===== config.mk =====
export PLATFORM = ihp-sg13g2
export DESIGN_NAME = ar_tag_remap_unit
export DESIGN_NICKNAME = d
export VERILOG_FILES = /design/src/rtl/ar_tag_remap_unit.sv
export SDC_FILE = /design/constraint.sdc
export NUM_CORES = 1
export LEC_CHECK = 0
export BUFFER_PORTS_ARGS = -buffer_cell sg13g2_buf_4
export CAP_MARGIN = 25
export CORE_ASPECT_RATIO = 0.75
export CORE_UTILIZATION = 49
export DETAILED_ROUTE_END_ITERATION = 8
export PLACE_DENSITY = 0.74
export SYNTH_ARGS = -nofsm -noshare
export SYNTH_HDL_FRONTEND = slang
export SYNTH_SLANG_ARGS = --single-unit

===== constraint.sdc =====
create_clock -name clk -period 3.65 [get_ports clk]
set_input_delay 0.365 -clock clk [delete_from_list [all_inputs] [get_ports clk]]
set_output_delay 0.365 -clock clk [all_outputs]
set_load 0.05 [all_outputs]

===== src/rtl/ar_tag_remap_unit.sv =====
// ar_tag_remap_unit
//   AR-path front stage of the reorder buffer. Every accepted AXI AR request
//   is given the lowest-numbered free internal tag. Its original {ID, LEN} is
//   stored in a tag table indexed by that tag, and the request is forwarded
//   with its ID replaced by the tag (zero-extended).
//   The R-path reads the table via lk_tag_i and returns tags via rel_*.
//
// Configuration macro:
//   AR_REMAP_STALL_CNT_EN - adds stall_cnt_o, a saturating count of cycles
//                           where a request waits because no tag is free.
//
// Ports:
//   clk, rst            clock, asynchronous active-high reset
//   in_valid_i/ready_o  upstream AR handshake; in_* are the AR fields
//   out_valid_o/ready_i downstream AR handshake; out_* are registered fields
//   rel_valid_i/tag_i   tag release pulse from the R path (no ready)
//   lk_tag_i            table lookup index; lk_orig_id_o / lk_len_o are
//                       combinational reads of that entry
//   free_cnt_o          number of free tags
//   rel_err_o           sticky: a release named a tag that was not busy
//   stall_cnt_o         (optional) exhausted-pool stall cycles, saturating
module ar_tag_remap_unit #(
   parameter int ID_WIDTH    = 4,
   parameter int ADDR_WIDTH  = 32,
   parameter int LEN_WIDTH   = 8,
   parameter int SIZE_WIDTH  = 3,
   parameter int BURST_WIDTH = 2,
   parameter int QOS_WIDTH   = 4,
   parameter int NUM_TAGS    = 8,
   parameter int TAG_W       = $clog2(NUM_TAGS),
   parameter int CNT_W       = $clog2(NUM_TAGS + 1)
) (
   input  logic                   clk,
   input  logic                   rst,
   input  logic                   in_valid_i,
   output logic                   in_ready_o,
   input  logic [ID_WIDTH-1:0]    in_id_i,
   input  logic [ADDR_WIDTH-1:0]  in_addr_i,
   input  logic [LEN_WIDTH-1:0]   in_len_i,
   input  logic [SIZE_WIDTH-1:0]  in_size_i,
   input  logic [BURST_WIDTH-1:0] in_burst_i,
   input  logic [QOS_WIDTH-1:0]   in_qos_i,
   output logic                   out_valid_o,
   input  logic                   out_ready_i,
   output logic [ID_WIDTH-1:0]    out_id_o,
   output logic [ADDR_WIDTH-1:0]  out_addr_o,
   output logic [LEN_WIDTH-1:0]   out_len_o,
   output logic [SIZE_WIDTH-1:0]  out_size_o,
   output logic [BURST_WIDTH-1:0] out_burst_o,
   output logic [QOS_WIDTH-1:0]   out_qos_o,
   input  logic                   rel_valid_i,
   input  logic [TAG_W-1:0]       rel_tag_i,
   input  logic [TAG_W-1:0]       lk_tag_i,
   output logic [ID_WIDTH-1:0]    lk_orig_id_o,
   output logic [LEN_WIDTH-1:0]   lk_len_o,
`ifdef AR_REMAP_STALL_CNT_EN
   output logic [15:0]            stall_cnt_o,
`endif
   output logic [CNT_W-1:0]       free_cnt_o,
   output logic                   rel_err_o
);

   logic [NUM_TAGS-1:0]  busy_q, busy_d;
   logic [ID_WIDTH-1:0]  tbl_id_q  [NUM_TAGS];
   logic [LEN_WIDTH-1:0] tbl_len_q [NUM_TAGS];
   logic [CNT_W-1:0]     free_cnt_q, free_cnt_d;
   logic                 rel_err_q, rel_err_d;
   logic                 out_valid_q;

   logic                 have_free_s;
   logic [TAG_W-1:0]     sel_s;
   logic                 accept_s;
   logic                 rel_busy_s;
   logic                 rel_hit_s;

   // Priority encoder: scanning downward lets the lowest free index win last.
   always_comb begin
      have_free_s = 1'b0;
      sel_s       = '0;
      for (int i = NUM_TAGS - 1; i >= 0; i--) begin
         if (!busy_q[i]) begin
            have_free_s = 1'b1;
            sel_s       = TAG_W'(i);
         end else begin
            have_free_s = have_free_s;
         end
      end
   end

   assign in_ready_o = have_free_s & (~out_valid_q | out_ready_i);
   assign accept_s   = in_valid_i & in_ready_o;

   // Busy bit of the released tag; a tag number outside the pool matches nothing and reads as free.
   always_comb begin
      rel_busy_s = 1'b0;
      for (int i = 0; i < NUM_TAGS; i++) begin
         if (rel_tag_i == TAG_W'(i)) begin
            rel_busy_s = busy_q[i];
         end else begin
            rel_busy_s = rel_busy_s;
         end
      end
   end

   assign rel_hit_s = rel_valid_i & rel_busy_s;

   // Next busy map, free count and error flag. The allocated tag is free and the
   // released tag busy, so the two updates never touch the same bit.
   always_comb begin
      busy_d = busy_q;
      if (rel_hit_s) begin
         busy_d[rel_tag_i] = 1'b0;
      end else begin
         busy_d = busy_d;
      end
      if (accept_s) begin
         busy_d[sel_s] = 1'b1;
      end else begin
         busy_d = busy_d;
      end
      free_cnt_d = free_cnt_q + CNT_W'(rel_hit_s) - CNT_W'(accept_s);
      rel_err_d  = rel_err_q | (rel_valid_i & ~rel_busy_s);
   end

   // Tag bookkeeping registers.
   always_ff @(posedge clk or posedge rst) begin
      if (rst) begin
         busy_q     <= '0;
         free_cnt_q <= CNT_W'(NUM_TAGS);
         rel_err_q  <= 1'b0;
      end else begin
         busy_q     <= busy_d;
         free_cnt_q <= free_cnt_d;
         rel_err_q  <= rel_err_d;
      end
   end

   // Output holding register: load on accept, drop valid once consumed.
   always_ff @(posedge clk or posedge rst) begin
      if (rst) begin
         out_valid_q <= 1'b0;
         out_id_o    <= '0;
         out_addr_o  <= '0;
         out_len_o   <= '0;
         out_size_o  <= '0;
         out_burst_o <= '0;
         out_qos_o   <= '0;
      end else if (accept_s) begin
         out_valid_q <= 1'b1;
         out_id_o    <= ID_WIDTH'(sel_s);
         out_addr_o  <= in_addr_i;
         out_len_o   <= in_len_i;
         out_size_o  <= in_size_i;
         out_burst_o <= in_burst_i;
         out_qos_o   <= in_qos_i;
      end else if (out_ready_i) begin
         out_valid_q <= 1'b0;
      end else begin
         out_valid_q <= out_valid_q;
      end
   end

   // Tag table; contents are meaningful only while the tag is busy, so no reset.
   always_ff @(posedge clk) begin
      if (accept_s) begin
         tbl_id_q[sel_s]  <= in_id_i;
         tbl_len_q[sel_s] <= in_len_i;
      end else begin
         tbl_id_q[sel_s]  <= tbl_id_q[sel_s];
         tbl_len_q[sel_s] <= tbl_len_q[sel_s];
      end
   end

   // Combinational table read; an index outside the pool reads zero.
   always_comb begin
      lk_orig_id_o = '0;
      lk_len_o     = '0;
      for (int i = 0; i < NUM_TAGS; i++) begin
         if (lk_tag_i == TAG_W'(i)) begin
            lk_orig_id_o = tbl_id_q[i];
            lk_len_o     = tbl_len_q[i];
         end else begin
            lk_len_o = lk_len_o;
         end
      end
   end

   assign out_valid_o = out_valid_q;
   assign free_cnt_o  = free_cnt_q;
   assign rel_err_o   = rel_err_q;

`ifdef AR_REMAP_STALL_CNT_EN
   logic [15:0] stall_cnt_q;

   // Saturating count of cycles where a request waits on an exhausted pool.
   always_ff @(posedge clk or posedge rst) begin
      if (rst) begin
         stall_cnt_q <= 16'h0000;
      end else if (in_valid_i && !have_free_s && (stall_cnt_q != 16'hFFFF)) begin
         stall_cnt_q <= stall_cnt_q + 16'h0001;
      end else begin
         stall_cnt_q <= stall_cnt_q;
      end
   end

   assign stall_cnt_o = stall_cnt_q;
`endif

endmodule


# Yosys cells after proc, flatten, opt, wreduce, memory -nomap -nowiden
# Memories as Yosys holds them, arrays and structs flattened.
# Index checks and enable logic that the tools add are counted.
# Widths: inputs -> output; s select.
dict set report totals {
  latchBits 0
  n_memories 2
  ram_bits 96
  in_bits 64
  mem_bits_ro 0
  ff_bits 66
  word_cells 105
}
dict set report classes {
  div_mod_pow 0
  eq_ne 15
  mul 0
  n_mux 53
  reduce_logical 6
  n_bitwise 13
  n_addsub 2
  n_lt_le_gt_ge 4
  shifts 0
}
# name words width read_ports rd_ports_with_merged_regs write_ports line_no
set mem_list {}
lappend mem_list {tbl_len_q 8 8 8 0 1 65} ;# logic [LEN_WIDTH-1:0] tbl_len_q [NUM_TAGS];
lappend mem_list {tbl_id_q 8 4 8 0 1 64} ;# logic [ID_WIDTH-1:0] tbl_id_q [NUM_TAGS];
# operator n
set ops {}
lappend ops {{$mux 8} 11}
lappend ops {{$mux 4} 9}
lappend ops {{$eq 3x3->1 const B} 8}
lappend ops {{$mux 3} 8}
lappend ops {{$mux 1} 23}
lappend ops {{$eq 3x2->1 const B} 4}
lappend ops {{$and 8x8->8} 1}
lappend ops {{$lt 3x4->1 const B} 2}
lappend ops {{$not 8->8} 1}
lappend ops {{$or 8x8->8} 1}
lappend ops {{$demux 1 s3} 2}
lappend ops {{$eq 3x1->1 const B} 2}
lappend ops {{$ge 3x1->1 const B} 2}
lappend ops {{$logic_not 3->1} 2}
lappend ops {{$add 4x1->4} 1}
lappend ops {{$and 1x1->1} 4}
lappend ops {{$or 1x1->1} 4}
lappend ops {{$sub 4x1->4} 1}
lappend ops {{$logic_and 1x1->1} 2}
lappend ops {{$not 1->1} 2}
lappend ops {{$reduce_and 2->1} 1}
lappend ops {{$reduce_bool 2->1} 1}
lappend ops {{$ne 0x0->1} 1}

# Longest topological paths before layout
# Gate-level depths: netlist of run 1.
dict set report depth {
  depth_word 14
  depth_mapped 8
}

# Least setup slack after synthesis of run 1
# OpenSTA, ideal clock, no wires.
dict set report synth_timing {
  kind {input -> output}
  startpoint {input port lk_tag_i[0]}
  endpoint {output port lk_len_o[3]}
  arrival_time_ps 1319
  n_path_buf 3
  path_stages 5
  setup_slack_ps 1966
  required_ps 3285
  cell_sequence {buf_1 > buf_2 > buf_2 > a221oi_1 > o21ai_1}
}
dict set report synth_between {
  elab_chain_len 9
  elab_cells_between_ends 16
  classes_between {eq/ne: 7; mux: 8; reduce/logical: 1}
}
# item line_no
set synth_lines {}
lappend synth_lines {{start, declared} 53} ;# input logic [TAG_W-1:0] lk_tag_i,
lappend synth_lines {{$logic_not 3->1} 179} ;# if (lk_tag_i == TAG_W'(i)) begin
lappend synth_lines {{$mux 8 (7 in series)} 179}
lappend synth_lines {{$mux 8 (*)} 179}
lappend synth_lines {{end, declared} 55} ;# output logic [LEN_WIDTH-1:0] lk_len_o,
# Every way passes the cells marked *; elsewhere a longest branch is shown, timed or not.

# Worst setup path after layout of run 1
dict set report layout_timing {
  startpoint {register busy_q[0]}
  endpoint {register out_size_o[2]}
}
dict set report layout_between {
  elab_chain_len 3
}
# item line_no
set layout_lines {}
lappend layout_lines {{start, declared} 63} ;# logic [NUM_TAGS-1:0] busy_q, busy_d;
lappend layout_lines {{start signal, assigned} 132} ;# busy_q <= busy_d;
lappend layout_lines {{$mux 1} 81} ;# if (!busy_q[i]) begin
lappend layout_lines {{$and 1x1->1} 90} ;# assign in_ready_o = have_free_s & (~out_valid_q | out_ready_i);
lappend layout_lines {{$and 1x1->1} 91} ;# assign accept_s = in_valid_i & in_ready_o;
lappend layout_lines {{end signal, assigned} 153} ;# out_size_o <= in_size_i;
lappend layout_lines {{end, declared} 48} ;# output logic [SIZE_WIDTH-1:0] out_size_o,
# Every way passes these cells.
# A chain may end at the register's enable or synchronous reset.

==> results_dict.tcl, run 1 <==
set metrics [dict create \
    fillers 1202 \
    ff_latch_area_um2 7936 \
    synth_cell_type_count 34 \
    clk_path_buf_depth 3 \
    area_growth_pct 30.23 \
    grtUsageTotal 0.08827 \
    power_density_nw_per_um2 406.3 \
    fmax_mhz 504.4 \
    hold_buffers 0 \
    crit_slowest_cell "a221oi_1" \
    clk_pin_slew_worst_paths_ns 0.03 \
    slew_viol_final 0 \
    report.final.setup_viol 0 \
    cp.arrival_ns 2.23 \
    synth_area_um2 13290 \
    hold_viol_final 0 \
    required_ns 3.90 \
    finClkSkew_ns 0.005847 \
    cts_buffers 49 \
    grt_pass1_vias 5362 \
    drv_fanout 1 \
    drive_above_1_share 0.2308 \
    antenna_found_initial 0 \
    ys_seq_area_frac 0.5970 \
    first_iter_violations 267 \
    initial_core_util 0.5013 \
    portBuffers 134 \
    holdPathStages 2 \
    tap_cells 0 \
    num_vias 4848 \
    clock_sinks 162 \
    postCtsSetupBuffers 0 \
    timing.rr.end "out_size_o[2]" \
    ioPinCount 136 \
    vias_per_cell 5.919 \
    overflow 0 \
    insertion_delay_ns 0.37 \
    crit_buf_inv 3 \
    r2r_slack_ns 1.67 \
    whs_ns 0.1879 \
    hold_end "out_burst_o[0]" \
    timing.final.crit_share 0.5431 \
    nets 883 \
    fin_util 0.6529 \
    antennaDiodeCount 0 \
    startpoint_type "flop" \
    fin_cells 819 \
    grt_setup_unrepaired "no" \
    place_congestion 0.4966 \
    dp.cells 768 \
    setup_tns_ns 0 \
    violations "fanout limit" \
    slew_headroom 0.7183 \
    die_w_um 225.2 \
    ant_nets 0 \
    worstReg2RegStart "busy_q[0]" \
    dieHeight_um 177.6 \
    ctsResizeCount 0 \
    tightest_slew_ns 0.7064 \
    htreeDepth 5 \
    grt_start_max_net_pins 17 \
    coreArea_um2 26520 \
    ir_drop_v 0.004370 \
    reg2reg_depth 6 \
    wl_mm 26.45 \
    hold_class "in -> reg" \
    yosysWarnings 1 \
    path_class "reg -> reg" \
    ys.flop_type "dfrbpq_1" \
    cts_root_buf "buf_8" \
    min_from "in_burst_i[0]" \
    multi_input_area_um2 4757 \
    cp_top_family "buffers and inverters" \
    status "finished with violations" \
    dp_hpwl_mm 20.31 \
    crit_path_frequent_cell "buf_1" \
    avgSynthCellArea_um2 24.66 \
    ys_ff_latch 162 \
    syn_inst 539 \
    finalCriticalPeriod_ns 1.982 \
    p_leak_nw 725.0 \
    cp_max_fo 8 \
    firstDrtPassIters 4 \
    crit_chain "buf_1 -> and4_2 -> a221oi_1 -> buf_1 -> buf_1 -> mux2_1" \
    max_cap_violations 0 \
    wl_per_cell_um 32.29 \
    grt_pass1_wl_mm 39.98 \
    die_area_um2 40000 \
    cts_tree "done" \
    drc 0 \
    num_rows 37 \
    end_kind "flop" \
    critical_path_cell_count 6 \
    max_stage_delay_ns 0.57 \
]
[area by class of cell]
type                    instances  area share
tie cells                      97     0.04066
flip-flops and latches        162      0.4584
repair buffers                183      0.1330
clock buffers                  49     0.08688
multi-input cells             308      0.2748
clock inverters                 2   0.0006288
inverters                      18    0.005659
[per-layer routing]
metal / GRT usage / wire, um
Metal5: 0 / 0
Metal4: 0 / 279
Metal3: 0.1447 / 11620
Metal2: 0.2167 / 14550
[synthesized netlist by cell type (all sizes together) (3+ instances only)]
cell	number	area [um^2]
mux2	173	3139
dfrbpq	162	7936
buf	49	488.1
o21ai	19	172.4
inv	18	97.98
a22oi	16	173.6
a21oi	12	119.8
nor2	10	72.58
mux4	9	342.9
nand2	9	65.32
nor2b	9	85.28
nand3	8	72.58
and2	7	63.50
a221oi	6	87.09
nand4	6	65.32
and4	4	61.69
a21o	3	38.10
nand3b	3	38.10
nor3	3	27.22
[cell usage in the layout, fill, tap and decap left out, drive strengths merged, types with 10 or more instances in the layout]
cell type and count:
tiehi 96, a22oi 16, dfrbpq 162, nor2 10, o21ai 19, a21oi 12, inv 20, buf 232
mux2 173
[worst register-to-register path, stage delays in order (launching register included)]
cell,delay [ns]
dfrbpq_1,0.20
buf_1,0.13
and4_2,0.15
a221oi_1,0.57
buf_1,0.33
buf_1,0.27
mux2_1,0.22
[where the power goes]
part           switching (mW)  internal, mW
combinational           0.739         0.785
sequential              0.283          3.33
clock                   0.594          1.30
[worst max-delay path by stage]
| stage | slack (ns) | start | endpoint |
|---|---|---|---|
| global route | 1.48 | busy_q[0] | out_len_o[5] |
| finish | 1.67 | busy_q[0] | out_size_o[2] |
| floorplan | 1.92 | rst | busy_q[0] |
| CTS | 1.63 | busy_q[0] | out_addr_o[2] |
| detailed placement | 1.63 | out_ready_i | out_addr_o[3] |
| global placement | 1.64 | out_ready_i | out_addr_o[20] |
[logic make-up after synthesis]
group | share of synthesized area
AND/OR/NAND/NOR | 0.04709
buffers and inverters | 0.04409
other | 0.001092
multiplexers | 0.2619
XOR/XNOR | 0.004368
flip-flops | 0.5970
AO/OA/AOI/OAI | 0.04445
[stage by stage]
step                setup WS, ns  instance area, um^2  power [mW]
global placement           1.637                15800       5.112
finish                     1.668                17310       7.034
floorplan                  1.923                13980       4.662
CTS                        1.632                17310       7.062
global route               1.480                17310       7.287
detailed placement         1.628                15800       5.160
[flip-flops by register name, indices dropped and copies added, names as in the netlist]
| register | flops |
|---|---|
| busy_q | 8 |
| free_cnt_o | 4 |
| out_addr_o | 32 |
| out_burst_o | 2 |
| out_id_o | 3 |
| out_len_o | 8 |
| out_qos_o | 4 |
| out_size_o | 3 |
| out_valid_o | 1 |
| rel_err_o | 1 |
| tbl_id_q | 32 |
| tbl_len_q | 64 |
Power figures use the tool's default switching activity.
==> run 2: changes to the inputs <==
Clock period 3.65 ns to 1.9 ns, I/O delays scaled along.
==> run 2 against run 1 <==
Against the previous run: the run still ends with fanout limit unresolved; register-to-register slack got worse by 1.3 ns; die area is the same; clock skew grew 0.0026 ns; final area grew 3.8%; sequential share of layout area decreased by 1.7 points; critical endpoint is now in_ready_o; critical path depth did not move; largest cell class unchanged; non-clock buffer count is 45 higher; global-route usage grew 0.15 points; first-iteration DRC count rose by 43%.
==> results_dict.tcl, run 2 (synthesized netlist as in run 1, its figures left out) <==
set metrics [dict create \
    status "finished with violations" \
    violations "fanout limit" \
    final_cell_mix "mux2_1, dfrbpq_1, buf_4" \
    end_kind "output port" \
    ioPinCount 136 \
    final_common_cell "mux2_1" \
    tap_cells 0 \
    clk_path_buf_depth 3 \
    grt_pass1_wl_mm 40.80 \
    finalCriticalPeriod_ns 1.574 \
    insertion_delay_ns 0.37 \
    dieHeight_um 177.6 \
    initial_core_util 0.5013 \
    cts_tree "done" \
    regMostFlops "tbl_len_q" \
    top_regs "tbl_len_q: 64 flops, out_addr_o: 32 flops, tbl_id_q: 32 flops" \
    max_cap_violations 0 \
    first_iter_violations 382 \
    wl_mm 27.02 \
    die_w_um 225.2 \
    vias_per_cell 5.866 \
    ctsResizeCount 0 \
    cp.arrival_ns 1.38 \
    dp.cells 780 \
    ff_latch_area_um2 7936 \
    area_growth_pct 35.24 \
    clk_pin_slew_worst_paths_ns 0.03 \
    setup_tns_ns 0 \
    overflow 0 \
    die_area_um2 40000 \
    largest_register_ffs 64 \
    grt_start_max_net_pins 17 \
    fin_cells 864 \
    drive_above_1_share 0.2280 \
    timing.final.crit_share 0.8282 \
    slew_viol_final 0 \
    tightest_slew_ns 0.3362 \
    finClkSkew_ns 0.008486 \
    slew_headroom 0.8659 \
    dp_hpwl_mm 20.50 \
    num_rows 37 \
    nets 928 \
    ant_nets 0 \
    path_class "reg -> out" \
    report.final.setup_viol 0 \
    multi_input_area_um2 4757 \
    portBuffers 134 \
    firstDrtPassIters 4 \
    ir_drop_v 0.02216 \
    wl_per_cell_um 31.27 \
    startpoint_type "flop" \
    coreArea_um2 26520 \
    drv_fanout 1 \
    required_ns 1.71 \
    num_vias 5068 \
    p_leak_nw 699.4 \
    grtUsageTotal 0.08980 \
    place_congestion 0.4954 \
    hold_buffers 15 \
    power_density_nw_per_um2 754.0 \
    hold_class "in -> reg" \
    postCtsSetupBuffers 0 \
    clock_sinks 162 \
    fillers 1161 \
    drc 0 \
    cts_buffers 49 \
    htreeDepth 5 \
    cp_max_fo 8 \
    hold_viol_final 0 \
    antenna_found_initial 0 \
    cts_root_buf "buf_8" \
    antennaDiodeCount 0 \
    grt_pass1_vias 5537 \
    fmax_mhz 635.5 \
    grt_setup_unrepaired "no" \
]
## run 2: worst max-delay path, cell delays in order (launching register included)
cell      delay [ns]
dfrbpq_1        0.20
buf_1           0.18
and2_1          0.17
nand3_1         0.17
o21ai_1         0.14
inv_1           0.05
buf_4           0.11
## run 2: cell type report
class	instances	share of cell area
clock buffer	49	0.08366
multi-input combinational	308	0.2646
tie	97	0.03916
inverter	18	0.005450
sequential	162	0.4414
timing repair buffer	228	0.1651
clock inverter	2	0.0006055
## run 2: worst paths after layout
| check | from | end | slack, ns | depth (start not counted) |
|---|---|---|---|---|
| hold reg to reg | free_cnt_o[3] | free_cnt_o[3] | 0.29 | 1 |
| max in group asynchronous | rst | out_id_o[0] | 1.18 | 4 |
| setup reg to reg | busy_q[3] | tbl_len_q[6][5] | 0.40 | 6 |
| min in group asynchronous | rst | out_len_o[1] | 0.14 | 2 |
| setup / recovery | busy_q[0] | in_ready_o | 0.33 | 6 |
| hold / removal | in_qos_i[0] | out_qos_o[0] | 0.02 | 2 |
## run 2: metal layers
metal / part of all wire / GRT usage / up-vias / routed length, um
Metal5: 0.00048 / 0 / - / 13
Metal4: 0.013 / 0 / 3 / 343
Metal3: 0.42 / 0.1370 / 57 / 11470
Metal2: 0.56 / 0.2339 / 2386 / 15190
Metal1: - / - / 2622 / -
## run 2: report_power, final
group	total, mW	internal, mW	switching (mW)
registers	6.94	6.40	0.536
logic	3.00	1.56	1.45
clock network	3.61	2.50	1.11
## run 2: stage by stage
| stage | utilization | worst slack (ns) | total power [mW] | cell area, um^2 | hold slack [ns] |
|---|---|---|---|---|---|
| after global routing | 0.6780 | 0.2625 | 14.05 | 17980 | 0.001475 |
| after global placement | 0.6005 | 0.4803 | 9.827 | 15930 | 0.2696 |
| after detailed placement | 0.6005 | 0.4295 | 9.926 | 15930 | 0.2781 |
| final | 0.6780 | 0.3265 | 13.56 | 17980 | 0.01984 |
| after CTS | 0.6669 | 0.3356 | 13.58 | 17690 | 0.0003336 |
| after floorplan | - | 0.3478 | 8.955 | 13980 | 0.2602 |
==> run 3: changes to the inputs <==
Clock period 1.9 ns to 1.5 ns, I/O delays scaled along.
==> run 3 against run 2 <==
Against the previous run: the run still ends with fanout limit unresolved; routed wire length up 0.84%; critical path depth unchanged; register-to-register slack worse by 0.30 ns; final area rose by 2.4%; die area is the same; cell count rose by 3.2%; total power is 27% higher; clock power rose by 27%; sequential share of layout area is 1.0 points lower; largest cell class unchanged.
==> results_dict.tcl, run 3 (synthesized netlist as in run 1, its figures left out) <==
set metrics [dict create \
    drive_above_1_share 0.2365 \
    setup_tns_ns 0 \
    ioPinCount 136 \
    max_stage_delay_ns 0.21 \
    max_cap_violations 0 \
    place_congestion 0.4957 \
    slew_viol_final 0 \
    power.share.clock 0.267 \
    cp_max_fo 6 \
    die_w_um 225.2 \
    final_cell_mix "mux2_1, dfrbpq_1, buf_4" \
    firstDrtPassIters 4 \
    num_rows 37 \
    die_area_um2 40000 \
    hold_class "in -> reg" \
    htreeDepth 5 \
    cts_buffers 49 \
    drc 0 \
    route.metal3.wl_mm 11.35 \
    multi_input_area_um2 4757 \
    violations "fanout limit" \
    hold_viol_final 0 \
    tap_cells 0 \
    comb_power_share 0.223 \
    startpoint_type "flop" \
    crit_slowest_cell "dfrbpq_1" \
    p_leak_nw 683.8 \
    drv_fanout 1 \
    end_kind "output port" \
    grt_pass1_wl_mm 41.57 \
    finalCriticalPeriod_ns 1.419 \
    seqPwrFrac 0.510 \
    path_class "reg -> out" \
    overflow 0 \
    report.final.setup_viol 0 \
    portBuffers 134 \
    regMostFlops "tbl_len_q" \
    cts_root_buf "buf_8" \
    slew_headroom 0.8695 \
    power_density_nw_per_um2 934.5 \
    crit_chain "buf_2 -> and2_1 -> nand3_1 -> o21ai_1 -> inv_1 -> buf_4" \
    total_power_mw 17.21 \
    fillers 1104 \
    clk_path_buf_depth 3 \
    grt_pass1_vias 5692 \
    clock_sinks 162 \
    ff_latch_area_um2 7936 \
    vias_per_cell 5.817 \
    insertion_delay_ns 0.38 \
    wl_per_cell_um 30.55 \
    nets 956 \
    grt_start_max_net_pins 17 \
    ant_nets 0 \
    switching_share 0.2275 \
    grtUsageTotal 0.09163 \
    top_regs "tbl_len_q: 64 flops, out_addr_o: 32 flops, tbl_id_q: 32 flops" \
    area_growth_pct 38.53 \
    clk_pin_slew_worst_paths_ns 0.03 \
    coreArea_um2 26520 \
    dr_wl_metal4_um 538 \
    final_common_cell "mux2_1" \
    finClkSkew_ns 0.02007 \
    cts_tree "done" \
    initial_core_util 0.5013 \
    tightest_slew_ns 0.3272 \
    intPower_mw 13.29 \
    wl_mm 27.25 \
    antenna_found_initial 0 \
    power_switching_mw 3.916 \
    cp.arrival_ns 1.27 \
    dieHeight_um 177.6 \
    required_ns 1.35 \
    grt_setup_unrepaired "no" \
    timing.final.crit_share 0.9463 \
    dp_hpwl_mm 20.05 \
    fmax_mhz 704.5 \
    status "finished with violations" \
    ir_drop_v 0.01465 \
    antennaDiodeCount 0 \
    first_iter_violations 258 \
    num_vias 5189 \
    largest_register_ffs 64 \
    metal2Wirelength_mm 15.34 \
]
-- run 3: final timing paths --
kind | startpoint | to | slack [ns] | depth (start not counted)
max in group asynchronous | rst | out_addr_o[21] | 1.05 | 4
min in group asynchronous | rst | busy_q[1] | 0.20 | 3
min | rel_tag_i[0] | busy_q[7] | 0.06 | 4
min reg2reg | free_cnt_o[3] | free_cnt_o[3] | 0.28 | 1
max reg2reg | busy_q[3] | tbl_len_q[6][0] | 0.10 | 6
max | busy_q[0] | in_ready_o | 0.08 | 6
-- run 3: metal layers --
| layer | vias up | track usage | share of wire |
|---|---|---|---|
| Metal1 | 2674 | - | - |
| Metal2 | 2423 | 0.2375 | 0.56 |
| Metal3 | 90 | 0.1397 | 0.42 |
| Metal4 | 2 | 0.001350 | 0.020 |
| Metal5 | - | 0 | 0.00055 |
-- run 3: cell type report --
cell class,instances,area share
clock inverter,2,0.0005911
inverter,18,0.005419
clock buffer,49,0.08167
sequential,162,0.4309
timing repair buffer,256,0.1848
tie,97,0.03823
multi-input combinational,308,0.2583
-- run 3: what timing repair did --
item / in CTS / in global routing
hold buffers: 54 / 0
endpoints found under the setup margin: 0 / 1
hold endpoints to repair: 78 / 0
setup buffers: 0 / 1
gates resized for setup: 0 / 1
-- run 3: worst max-delay path: cells and delay by family (launching register included) --
family / cells / cell delay (ns)
AOI/OAI and AO/OA: 1 / 0.13
DFF: 1 / 0.21
buffers and inverters: 3 / 0.28
and+or+nand+nor: 2 / 0.29
-- run 3: stage by stage --
step	cell area (um^2)	hold slack, ns	std cells	setup WS (ns)	util
after floorplan	13990	0.2602	634	0.2095	-
after global placement	16010	0.2705	786	0.1884	0.6038
after detailed placement	16010	0.2772	786	0.1318	0.6038
after CTS	18410	0.03330	891	0.003110	0.6942
after global routing	18420	0.06648	892	0.0007040	0.6945
final	18420	0.05523	892	0.08051	0.6945
-- run 3: power by group through the flow --
| stage | Clock [mW] | Combinational [mW] | Sequential [mW] |
|---|---|---|---|
| floorplan | 0 | 2.26 | 9.08 |
| global placement | 0 | 3.66 | 8.76 |
| detailed placement | 0 | 3.73 | 8.82 |
| CTS | 4.62 | 3.84 | 8.79 |
| global route | 4.82 | 4.11 | 8.94 |
| finish | 4.59 | 3.84 | 8.78 |
